[src/rtl/instr_fetch_unit.sv]
// instr_fetch_unit: owns the program counter, fetches 32-bit instruction
// words over a req/ack handshake and holds a registered IR with a valid
// flag until the control unit signals completion via `advance`.
//
// Handshake: `mem_req` is registered and stays high with `mem_addr` stable
// until a cycle in which `mem_ack` is high; `mem_rdata` is taken in that same
// cycle. `mem_ack` has no effect outside FETCH or while `mem_req` is low.
module instr_fetch_unit #(
    parameter int ADDR_W   = 64,
    parameter logic [ADDR_W-1:0] RESET_PC = '0
) (
    input  logic              clock,
    input  logic              reset,
    input  logic [1:0]        pc_sel,
    input  logic [ADDR_W-1:0] jump_offset,
    input  logic [ADDR_W-1:0] pc_in,
    input  logic              advance,
    output logic [ADDR_W-1:0] mem_addr,
    output logic              mem_req,
    input  logic              mem_ack,
    input  logic [31:0]       mem_rdata,
    output logic [31:0]       IR,
    output logic              ir_valid,
    output logic [ADDR_W-1:0] pc,
    output logic [ADDR_W-1:0] pc_plus4,
    output logic [1:0]        dbg_state
);

    typedef enum logic [1:0] {
        ST_RST   = 2'd0,
        ST_FETCH = 2'd1,
        ST_EXEC  = 2'd2
    } state_t;

    localparam logic [1:0] PC_HOLD  = 2'b00;
    localparam logic [1:0] PC_PLUS4 = 2'b01;
    localparam logic [1:0] PC_JUMP  = 2'b10;
    localparam logic [1:0] PC_IN    = 2'b11;

    state_t            r_state;
    logic [ADDR_W-1:0] r_pc;
    logic [31:0]       r_ir;
    logic              r_ir_valid;
    logic              r_mem_req;

    logic [ADDR_W-1:0] w_pc_plus4;
    logic [ADDR_W-1:0] w_pc_jump;
    logic [ADDR_W-1:0] w_pc_reg;

    // Candidate next-PC values; all arithmetic wraps modulo 2^ADDR_W.
    always_comb begin
        w_pc_plus4 = r_pc + ADDR_W'(4);
        w_pc_jump  = r_pc + jump_offset;
        w_pc_reg   = pc_in & ~ADDR_W'(3);
    end

    // Sequencer: reset -> fetch -> execute, with registered handshake outputs.
    always_ff @(posedge clock or negedge reset) begin
        if (!reset) begin
            r_state    <= ST_RST;
            r_pc       <= RESET_PC;
            r_ir       <= '0;
            r_ir_valid <= 1'b0;
            r_mem_req  <= 1'b0;
        end else begin
            case (r_state)
                ST_RST: begin
                    r_state   <= ST_FETCH;
                    r_mem_req <= 1'b1;
                end
                ST_FETCH: begin
                    // advance is deliberately not looked at here.
                    if (r_mem_req && mem_ack) begin
                        r_ir       <= mem_rdata;
                        r_ir_valid <= 1'b1;
                        r_mem_req  <= 1'b0;
                        r_state    <= ST_EXEC;
                    end
                end
                ST_EXEC: begin
                    if (advance && (pc_sel != PC_HOLD)) begin
                        case (pc_sel)
                            PC_PLUS4: r_pc <= w_pc_plus4;
                            PC_JUMP:  r_pc <= w_pc_jump;
                            PC_IN:    r_pc <= w_pc_reg;
                            default:  r_pc <= r_pc;
                        endcase
                        r_ir_valid <= 1'b0;
                        r_mem_req  <= 1'b1;
                        r_state    <= ST_FETCH;
                    end
                end
                default: begin
                    r_state    <= ST_RST;
                    r_ir_valid <= 1'b0;
                    r_mem_req  <= 1'b0;
                end
            endcase
        end
    end

    // Output mapping; the fetch address is always the current PC.
    always_comb begin
        mem_addr  = r_pc;
        mem_req   = r_mem_req;
        IR        = r_ir;
        ir_valid  = r_ir_valid;
        pc        = r_pc;
        pc_plus4  = w_pc_plus4;
        dbg_state = r_state;
    end

endmodule

[config.mk]
export PLATFORM = asap7
export DESIGN_NAME = instr_fetch_unit
export DESIGN_NICKNAME = d
export VERILOG_FILES = /design/src/rtl/instr_fetch_unit.sv
export SDC_FILE = /design/constraint.sdc
export NUM_CORES = 1
export LEC_CHECK = 0
export BUFFER_PORTS_ARGS = -buffer_cell BUFx3_ASAP7_75t_R
export CELL_PAD_IN_SITES_DETAIL_PLACEMENT = 0
export CELL_PAD_IN_SITES_GLOBAL_PLACEMENT = 1
export CORE_UTILIZATION = 39
export CORNER = BC
export CTS_BUF_LIST = BUFx4_ASAP7_75t_R
export DETAILED_ROUTE_END_ITERATION = 10
export PLACE_DENSITY_LB_ADDON = 0.1
export SYNTH_ARGS = -nofsm -noshare
export SYNTH_HDL_FRONTEND = slang
export SYNTH_SLANG_ARGS = --single-unit
[constraint.sdc]
# times in ps, capacitances in fF
create_clock -name clock -period 320 [get_ports clock]
set_input_delay 48 -clock clock [delete_from_list [all_inputs] [get_ports clock]]
set_output_delay 48 -clock clock [all_outputs]
set_load 5 [all_outputs]
==> run summary, run 1 <==
Outcome: finished, violations left
Failing checks: negative setup slack
Die area: 585 sq um
Worst setup SP type: flop
Site Rows: 81
CP arrival: 350 ps
CTS tree: built
Final Power: 7560 uW
Relative slew slack: 55.4%
Initial drt markers: 362
Vias in the first global route: 16400
CP max stage cell: DFFASRHQNx1
Static Leak: 0.169 uW
Post-synth cell types: 41
Part of the Yosys area used for sequential elements: 19.5%
Maximum VDD drop: 8.68 mV
Cell Area, Synth: 192 sq um
First-pass GRT wire length: 9420 microns
Synth area leader: DFFASRHQNx1
Final setup vio count: 77
Clock slew at reported path FFs: 30 ps
Synth area leaders: DFFASRHQNx1 20%, XNOR2x2 11%, AO21x1 8.2%
H-tree depth: 3
I/O Buffers: 391
R2R Setup Slk: -32 ps
Synth Register Bits: 99
Pwr per Cell Area: 29700 nW/um^2
Maxcap violations: 0
Starting Density: 39.7%
Wire length per cell: 2.74 microns
Max incr delay on CP: 47 ps
Clock Sinks: 99
Share of layout cells above drive strength 1: 56.5%
WP data required: 272 ps
Pre-CTS WS: -25.2 ps
Skew-Pair Late Insertion Delay: 59 ps
Die width: 24.2 microns
Final Max Slew Viols: 0
Post-route DRC: 0
Cell with the most instances after synthesis: AO21x1
Mapped Cells: 1576
XOR/XNOR share of the synthesized area: 12.8%
Synthesis-to-layout area growth: 32.5%
Fin crit share: 124%
Worst Tran Pin Value: 143 ps
Largest net degree at the start of global routing: 47
Final WL: 6480 microns
Drt pass-1 iters: 4
Max FO, Critical Path: 4
GPL Wtd Cong: 0.609
Hold Path Origin: pc_in[23]
RSZ-0062 raised after global routing: yes
Clock root cell: BUFx4
Minimum clock period: 398 ps
Post-synthesis compound-gate area fraction: 35.2%
Post-DR vias/cell: 7.78
Setup slack after layout: -77.9 ps
Adder-Cell Fraction of Synth Area: 1.75%
Layout Skew: 6.77 ps
Class of the worst hold path: in2reg
Post-synth top cells: 180 x AO21x1, 152 x BUFx2, 150 x AND2x2
Inserted Clock Buffers: 9
# IOs: 394
Post-DP HPWL: 5350 microns
Vias after detailed routing: 18400
Core Region: 484 sq um
Overflow after GRT: 0
Post-synthesis simple-gate area fraction: 22.0%
CP Capture Type: output port
Fmax: 2510 MHz
Worst-path cell chain: OR4x1 -> OR4x1 -> OR2x6 -> OR4x2 -> BUFx6f -> OR4x1 -> BUFx3 -> XNOR2x1 -> BUFx3 -> BUFx6f
Hold Vio Cnt, Final: 0
Setup TNS: -2769 ps
RR Startpoint: mem_addr[16]$_DFFE_PN0P_
Synth warn: 1
Register area: 37.5 sq um
Final net count: 2367
Syn_area_per_cell: 0.122 sq um
Yosys top cell area share: 19.5%
Synth Flop Type: DFFASRHQNx1
CP Launch Point: mem_addr[16]$_DFFE_PN0P_
Post-route ant nets: 0
Clk buf depth: 2
Die Span Y: 24.2 microns
Largest family of logic cells by synthesized area: compound AO/OA/AOI/OAI gates
Fill cell count: 2782
Critical Path Most Common Cell: OR4x1
Async S/R FF share, synth: 100%
GRT Total Usage: 12.9%
Area occupied by multi-input gates: 139 sq um
CP Class: reg2out
Antenna diodes: 0
[critical path, delay by kind of cell (launching register included)]
family                 cells  cell delay [ps]
flip-flops                 1               47
AND/OR/NAND/NOR            5              161
buffers and inverters      4               62
XOR/XNOR                   1               16
[metrics by stage]
stage | hold slack [ps] | instances | cell area [sq um] | util, %
floorplan | 31.1 | 1674 | 197 | -
global placement | 49.4 | 2252 | 240 | 49.6
detailed placement | 49.8 | 2252 | 240 | 49.6
CTS | 0.0210 | 2331 | 251 | 51.8
global route | 0.473 | 2367 | 254 | 52.6
finish | 2.87 | 2367 | 254 | 52.6
[placed cells by master (no fill, tap or decap), types with 23 or more instances in the layout]
| cell | n |
|---|---|
| OAI21x1 | 51 |
| NOR2x1 | 54 |
| AO21x1 | 178 |
| BUFx3 | 571 |
| OR2x2 | 62 |
| BUFx2 | 46 |
| MAJx2 | 24 |
| INVx1 | 109 |
| DFFASRHQNx1 | 99 |
| TIEHIx1 | 99 |
| OR4x1 | 23 |
| OA211x2 | 57 |
| OR3x1 | 43 |
| AOI21x1 | 23 |
| AOI221x1 | 43 |
| AND4x1 | 23 |
| AO221x1 | 42 |
| OA21x2 | 58 |
| AND3x1 | 54 |
| AOI22x1 | 38 |
| XNOR2x2 | 136 |
| AND2x2 | 144 |
| BUFx6f | 52 |
| NAND2x1 | 28 |
[layer usage]
layer,GRT usage [%],routed length (microns)
M5,3.20,238
M4,3.89,624
M7,0,0
M6,0,0
M2,31.2,2640
M3,24.9,2970
[registers in the layout (all words and copies together), names as in the netlist]
signal and cells:
dbg_state 1, ir_valid 1, IR 32, mem_addr 64, mem_req 1
[power by group]
part | total [uW] | switching (uW) | internal [uW]
clock network | 306 | 213 | 92.7
logic | 6240 | 3200 | 3050
registers | 1010 | 204 | 807
total | 7560 | 3610 | 3950
[final timing paths]
check                      depth (start not counted)                  endpoint
min in group asynchronous                          2  mem_addr[16]$_DFFE_PN0P_
max reg2reg                                       12  mem_addr[59]$_DFFE_PN0P_
max                                               10              pc_plus4[60]
min reg2reg                                        1      ir_valid$_DFFE_PN0P_
max in group asynchronous                          3   mem_addr[6]$_DFFE_PN0P_
min                                                3  mem_addr[23]$_DFFE_PN0P_
[final cells by class]
| class | instances | area share (%) |
|---|---|---|
| Multi-Input combinational cell | 1204 | 54.4 |
| Tie cell | 99 | 1.70 |
| Sequential cell | 99 | 14.7 |
| Clock buffer | 9 | 0.361 |
| Tap cell | 162 | 1.86 |
| Clock inverter | 7 | 0.722 |
| Timing Repair Buffer | 671 | 24.1 |
| Inverter | 116 | 2.04 |
[kinds of logic after synthesis]
group	after synthesis
AOI/OAI and AO/OA	560
and+or+nand+nor	466
buffers and inverters	272
xor gates and xnor gates	153
DFF	99
adders and majority gates	25
other	1
[timing repair]
item | 4_1_cts | 5_1_grt
endpoints found under the hold margin | 55 | 5
hold buffers | 41 | 5
pin swaps | 47 | 61
setup buffers | 24 | 35
endpoints found under the setup margin | 72 | 86
resized for setup | 84 | 23
No activity file was read; power rests on OpenSTA's default activity.
==> run 2: changes to the inputs <==
--- a/config.mk
+++ b/config.mk
@@ -16,3 +16,4 @@
 export SYNTH_ARGS = -nofsm -noshare
 export SYNTH_HDL_FRONTEND = slang
 export SYNTH_SLANG_ARGS = --single-unit
+export TNS_END_PERCENT = 20
==> run summary, run 2 (same netlist as run 1, synthesis figures left out) <==
Drt pass-1 iters: 6 (+2)
Worst setup SP type: flop
Site Rows: 81 (unchanged)
Synthesis-to-layout area growth: 29.7%
Clk buf depth: 2 (unchanged)
Starting Density: 39.7% (unchanged)
I/O Buffers: 391 (unchanged)
Inserted Clock Buffers: 9 (unchanged)
Pwr per Cell Area: 29900 nW/um^2 (+0.71%)
Core Region: 484 sq um (unchanged)
CTS tree: built
Skew-Pair Late Insertion Delay: 58 ps (about the same)
Initial drt markers: 490 (+35%)
GPL Wtd Cong: 0.606 (-0.54%)
# IOs: 394 (unchanged)
CP Capture Type: output port
Setup TNS: -2194 ps (+575 ps)
RSZ-0062 raised after global routing: yes
Die Span Y: 24.2 microns (unchanged)
Fmax: 2570 MHz (+2.3%)
Layout Skew: 5.89 ps (-0.878 ps)
M2 wire length: 2590 microns (-2.0%)
Wire length per cell: 2.75 microns (+0.39%)
Final setup vio count: 66 (-14%)
Max reg flops: 64 (unchanged)
Maximum VDD drop: 7.87 mV (-9.4%)
Setup slack after layout: -68.9 ps (+8.94 ps)
Relative slew slack: 59.5% (+4.1 points)
Routed M4 length: 612 microns (-1.9%)
Post-route DRC: 0 (unchanged)
Failing checks: negative setup slack
Clock slew at reported path FFs: 31 ps (+2 ps)
Fin crit share: 122% (-2.8 points)
Die area: 585 sq um (unchanged)
Fill cell count: 2779 (-0.11%)
Share of layout cells above drive strength 1: 55.3% (-1.2 points)
Class of the worst hold path: in2reg
WP data required: 272 ps (about the same)
Final net count: 2317 (-2.1%)
Commonest non-fill, non-tap cells in the layout: 530 x BUFx3, 177 x AO21x1, 150 x AND2x2, 136 x XNOR2x2, 113 x INVx1
Clock Sinks: 99 (unchanged)
CP Class: reg2out
Placed insts: 2243 (-0.40%)
Minimum clock period: 389 ps (-8.94 ps)
CP arrival: 341 ps (-9 ps)
Clock root cell: BUFx4
Die width: 24.2 microns (unchanged)
Final WL: 6360 microns (-1.7%)
Post-DP HPWL: 5330 microns (-0.29%)
Vias after detailed routing: 18000 (-2.3%)
Overflow after GRT: 0 (unchanged)
Max FO, Critical Path: 4 (unchanged)
Final Max Slew Viols: 0 (unchanged)
Antenna diodes: 0 (unchanged)
Worst Tran Pin Value: 130 ps (-13.0 ps)
GRT Total Usage: 12.7% (-0.20 points)
Static Leak: 0.162 uW (-4.7%)
Most common cell after layout, fill and taps aside: BUFx3
Post-route ant nets: 0 (unchanged)
First-pass GRT wire length: 9270 microns (-1.5%)
H-tree depth: 3 (unchanged)
Maxcap violations: 0 (unchanged)
Largest net degree at the start of global routing: 37 (-21%)
Hold Vio Cnt, Final: 0 (unchanged)
Outcome: finished, violations left
Vias in the first global route: 16200 (-0.83%)
M3 Wirelength: 2920 microns (-1.6%)
Fin cells: 2317 (-2.1%)
Post-DR vias/cell: 7.77 (-0.15%)
## run 2: cell count changes in the layout (fill, tap and decap cells not counted), sizes merged
cell	change
INV	-1
CKINVDC	+1
BUF	-50
## run 2: final cells by class
cell class | count | area [sq um] | share of cell area (%)
clock buffer | 9 | 0.919 | 0.369
sequential | 99 | 37.5 | 15.1
tie | 99 | 4.33 | 1.74
timing repair buffer | 621 | 56.2 | 22.6
clock inverter | 7 | 2.11 | 0.849
inverter | 116 | 5.12 | 2.05
multi-input combinational | 1204 | 138 | 55.5
tap | 162 | 4.72 | 1.90
## run 2: per-stage QoR
| step | utilization, % | cell area, sq um | hold slack (ps) | power (uW) | setup slack (ps) |
|---|---|---|---|---|---|
| floorplan | - | 196 | 31.1 | 5460 | -58.0 |
| global placement | 49.5 | 240 | 48.1 | 7020 | -21.4 |
| detailed placement | 49.5 | 240 | 48.9 | 7030 | -24.4 |
| CTS | 51.3 | 248 | 0.254 | 7450 | -73.2 |
| global route | 51.5 | 249 | 0.162 | 7690 | -82.2 |
| finish | 51.5 | 249 | 3.03 | 7460 | -68.9 |
## run 2: routing by layer
metal  track usage [%]  part of all wire (%)  vias up
M1                   -                     -     6670
M2                30.4                    41     9966
M3                24.7                    46     1133
M4                3.94                   9.6      234
M5                3.21                   3.8        0
M6                   0                     0        0
M7                   0                     0        -
## run 2: worst max-delay path, stage by stage, from the launching register on
cell,delay [ps]
DFFASRHQNx1,47
OR4x1,31
OR3x1,25
OR3x2,30
OR4x2,40
BUFx6f,17
OR4x1,31
BUFx3,17
XNOR2x1,15
BUFx3,14
BUFx6f,13
## run 2: what timing repair did
item	4_1_cts	5_1_grt
hold buffers	43	2
setup endpoints to repair	67	77
endpoints found under the hold margin	58	2
setup buffers	7	6
gates resized for setup	69	8
pin swaps	34	26
## run 2: final timing paths
check / to / cells past startpoint / slack (ps) / start
min in group asynchronous: mem_addr[11]$_DFFE_PN0P_ / 2 / 4 / reset
min reg2reg: ir_valid$_DFFE_PN0P_ / 1 / 49 / dbg_state[1]$_DFFE_PN0P_
max in group asynchronous: mem_addr[5]$_DFFE_PN0P_ / 3 / 220 / reset
min: mem_addr[48]$_DFFE_PN0P_ / 3 / 3 / pc_in[48]
max: pc_plus4[60] / 10 / -69 / mem_addr[33]$_DFFE_PN0P_
max reg2reg: mem_addr[48]$_DFFE_PN0P_ / 13 / -34 / mem_addr[4]$_DFFE_PN0P_
## run 2: report_power, final
part	switching, uW	internal (uW)	total (uW)
registers	200	807	1010
logic	3170	2960	6130
clock network	219	96.5	316
total	3590	3870	7460
==> run 3: changes to the inputs <==
--- a/config.mk
+++ b/config.mk
@@ -8,9 +8,11 @@
 export BUFFER_PORTS_ARGS = -buffer_cell BUFx3_ASAP7_75t_R
 export CELL_PAD_IN_SITES_DETAIL_PLACEMENT = 0
 export CELL_PAD_IN_SITES_GLOBAL_PLACEMENT = 1
+export CORE_ASPECT_RATIO = 1.25
 export CORE_UTILIZATION = 39
 export CORNER = BC
 export CTS_BUF_LIST = BUFx4_ASAP7_75t_R
+export CTS_CLUSTER_SIZE = 16
 export DETAILED_ROUTE_END_ITERATION = 10
 export PLACE_DENSITY_LB_ADDON = 0.1
 export SYNTH_ARGS = -nofsm -noshare
==> run summary, run 3 (same netlist as run 1, synthesis figures left out) <==
Outcome: finished, violations left
Failing checks: negative setup slack
Hold path depth: 3 (unchanged)
Routed M4 length: 573 microns (-6.4%)
Skew-Pair Late Insertion Delay: 58 ps (about the same)
Post-DP Area: 239 sq um (about the same)
Setup slack after layout: -69.7 ps (-0.725 ps)
Vias in the first global route: 16200 (-0.38%)
GRT Total Usage: 12.6% (-0.15 points)
Final hold slack: 3.97 ps (+0.942 ps)
Most common cell after layout, fill and taps aside: BUFx3
CP arrival: 342 ps (about the same)
Flop pwr share: 13.6% (about the same)
# IOs: 394 (unchanged)
Synthesis-to-layout area growth: 29.7% (about the same)
Die area: 586 sq um (about the same)
Fin crit share: 122% (+0.23 points)
Layout Skew: 5.02 ps (-0.870 ps)
Relative slew slack: 44.7% (-15 points)
RSZ-0062 raised after global routing: yes
Static Leak: 0.160 uW (-0.89%)
Drt pass-1 iters: 4 (-2)
Pwr per Cell Area: 29900 nW/um^2 (about the same)
Setup TNS: -2231 ps (-36.9 ps)
Vias after detailed routing: 18100 (+0.38%)
Area occupied by multi-input gates: 138 sq um (about the same)
Util after Layout: 51.1% (-0.31 points)
RR Startpoint: mem_addr[2]$_DFFE_PN0P_
I/O Buffers: 391 (unchanged)
Class of the worst hold path: in2reg
Maxcap violations: 0 (unchanged)
Wire length per cell: 2.70 microns (-1.6%)
WP data required: 272 ps (about the same)
Post-route cell area: 249 sq um (about the same)
Final net count: 2320 (+0.13%)
Clock root cell: BUFx4
Power Internal: 3860 uW (about the same)
Max reg flops: 64 (unchanged)
Comb power frac: 82.2% (about the same)
CP Class: reg2out
Max FO, Critical Path: 3 (-1)
Fill cell count: 2769 (-0.36%)
H-tree depth: 3 (unchanged)
Worst R2R Path Depth: 13 (unchanged)
Worst r2r dst: mem_addr[48]$_DFFE_PN0P_
Worst setup SP type: flop
Minimum clock period: 390 ps (+0.725 ps)
Starting Density: 39.4% (-0.22 points)
Clk buf depth: 2 (unchanged)
Site Rows: 91 (+12%)
Final setup vio count: 67 (+1.5%)
Overflow after GRT: 0 (unchanged)
Post-route ant nets: 0 (unchanged)
CTS tree: built
Post-DR vias/cell: 7.72 (-0.61%)
Largest net degree at the start of global routing: 46 (+24%)
Post-route DRC: 0 (unchanged)
Die Span Y: 26.8 microns (+11%)
Switching power: 3590 uW (about the same)
Clock group share of total power: 4.3% (about the same)
Initial drt markers: 360 (-27%)
Core Region: 487 sq um (+0.56%)
First-pass GRT wire length: 9240 microns (-0.37%)
Clock slew at reported path FFs: 29 ps (-2 ps)
Commonest non-fill, non-tap cells in the layout: 539 x BUFx3, 177 x AO21x1, 150 x AND2x2, 136 x XNOR2x2, 114 x INVx1
M3 Wirelength: 3160 microns (+8.1%)
Die width: 21.8 microns (-9.7%)
Hold Path Origin: pc_in[23]
Share of layout cells above drive strength 1: 55.3% (about the same)
WHS Endpoint: mem_addr[23]$_DFFE_PN0P_
Switching share of power: 48.2% (about the same)
Worst Tran Pin Value: 177 ps (+47.2 ps)
R2R Setup Slk: -43 ps (-10 ps)
CP Capture Type: output port
Clock Sinks: 99 (unchanged)
Register area: 37.5 sq um (unchanged)
Final Max Slew Viols: 0 (unchanged)
Hold Vio Cnt, Final: 0 (unchanged)
Maximum VDD drop: 7.67 mV (-2.5%)
Inserted Clock Buffers: 9 (unchanged)
Fmax: 2570 MHz (-0.19%)
Final WL: 6330 microns (-0.60%)
Post-DP HPWL: 5300 microns (-0.74%)
M2 wire length: 2380 microns (-8.0%)
GPL Wtd Cong: 0.607 (+0.18%)
Antenna diodes: 0 (unchanged)
==> run 3: metrics by stage <==
step	instances	total power [uW]	setup slack (ps)
4_1_cts	2325	7440	-73.8
2_1_floorplan	1674	5460	-58.0
5_1_grt	2340	7680	-82.0
3_3_place_gp	2259	7020	-13.5
6_report	2340	7450	-69.7
3_5_place_dp	2259	7030	-16.6
==> run 3: worst max-delay path, stage by stage, from the launching register on <==
cell and delay (ps):
DFFASRHQNx1 47, OR4x1 32, OR4x1 36, OR2x6 23
OR4x2 34, BUFx3 18, OR4x1 29, BUFx3 17
XNOR2x1 15, BUFx3 14, BUFx6f 13
==> run 3: how the worst max path moves through the flow <==
stage,from,to,depth (start not counted),slack [ps]
5_1_grt,mem_addr[14]$_DFFE_PN0P_,pc_plus4[60],10,-82
4_1_cts,mem_addr[14]$_DFFE_PN0P_,pc_plus4[60],10,-74
2_1_floorplan,mem_addr[2]$_DFFE_PN0P_,mem_addr[62]$_DFFE_PN0P_,12,-58
6_report,mem_addr[14]$_DFFE_PN0P_,pc_plus4[60],10,-70
3_5_place_dp,mem_addr[17]$_DFFE_PN0P_,pc_plus4[53],9,-17
3_3_place_gp,mem_addr[17]$_DFFE_PN0P_,pc_plus4[53],9,-14
==> run 3: layer usage <==
metal | part of all wire (%) | track usage [%]
M2 | 38 | 27.9
M3 | 50 | 26.3
M4 | 9.1 | 3.60
M5 | 3.2 | 3.09
M6 | 0.11 | 0
M7 | 0 | 0
==> run 3: final cells by class <==
class                           instances  area share (%)
Sequential cell                        99            15.1
Timing Repair Buffer                  624            22.4
Multi-Input combinational cell       1204            55.5
Tie cell                               99            1.74
Clock inverter                          7           0.761
Tap cell                              182            2.13
Inverter                              116            2.05
Clock buffer                            9           0.369
==> run 3: power by group through the flow <==
| stage | Clock, uW | Combinational [uW] | Sequential, uW |
|---|---|---|---|
| after floorplan | 0 | 4480 | 978 |
| after global placement | 0 | 5990 | 1020 |
| after detailed placement | 0 | 6000 | 1020 |
| after CTS | 322 | 6100 | 1010 |
| after global routing | 337 | 6320 | 1030 |
| final | 317 | 6130 | 1010 |
==> run 3: repair_timing <==
item	in CTS	in global routing
hold buffers	40	10
pin swaps	39	30
endpoints found under the hold margin	40	10
gates resized for setup	53	9
setup buffers	10	5
setup endpoints to repair	74	81
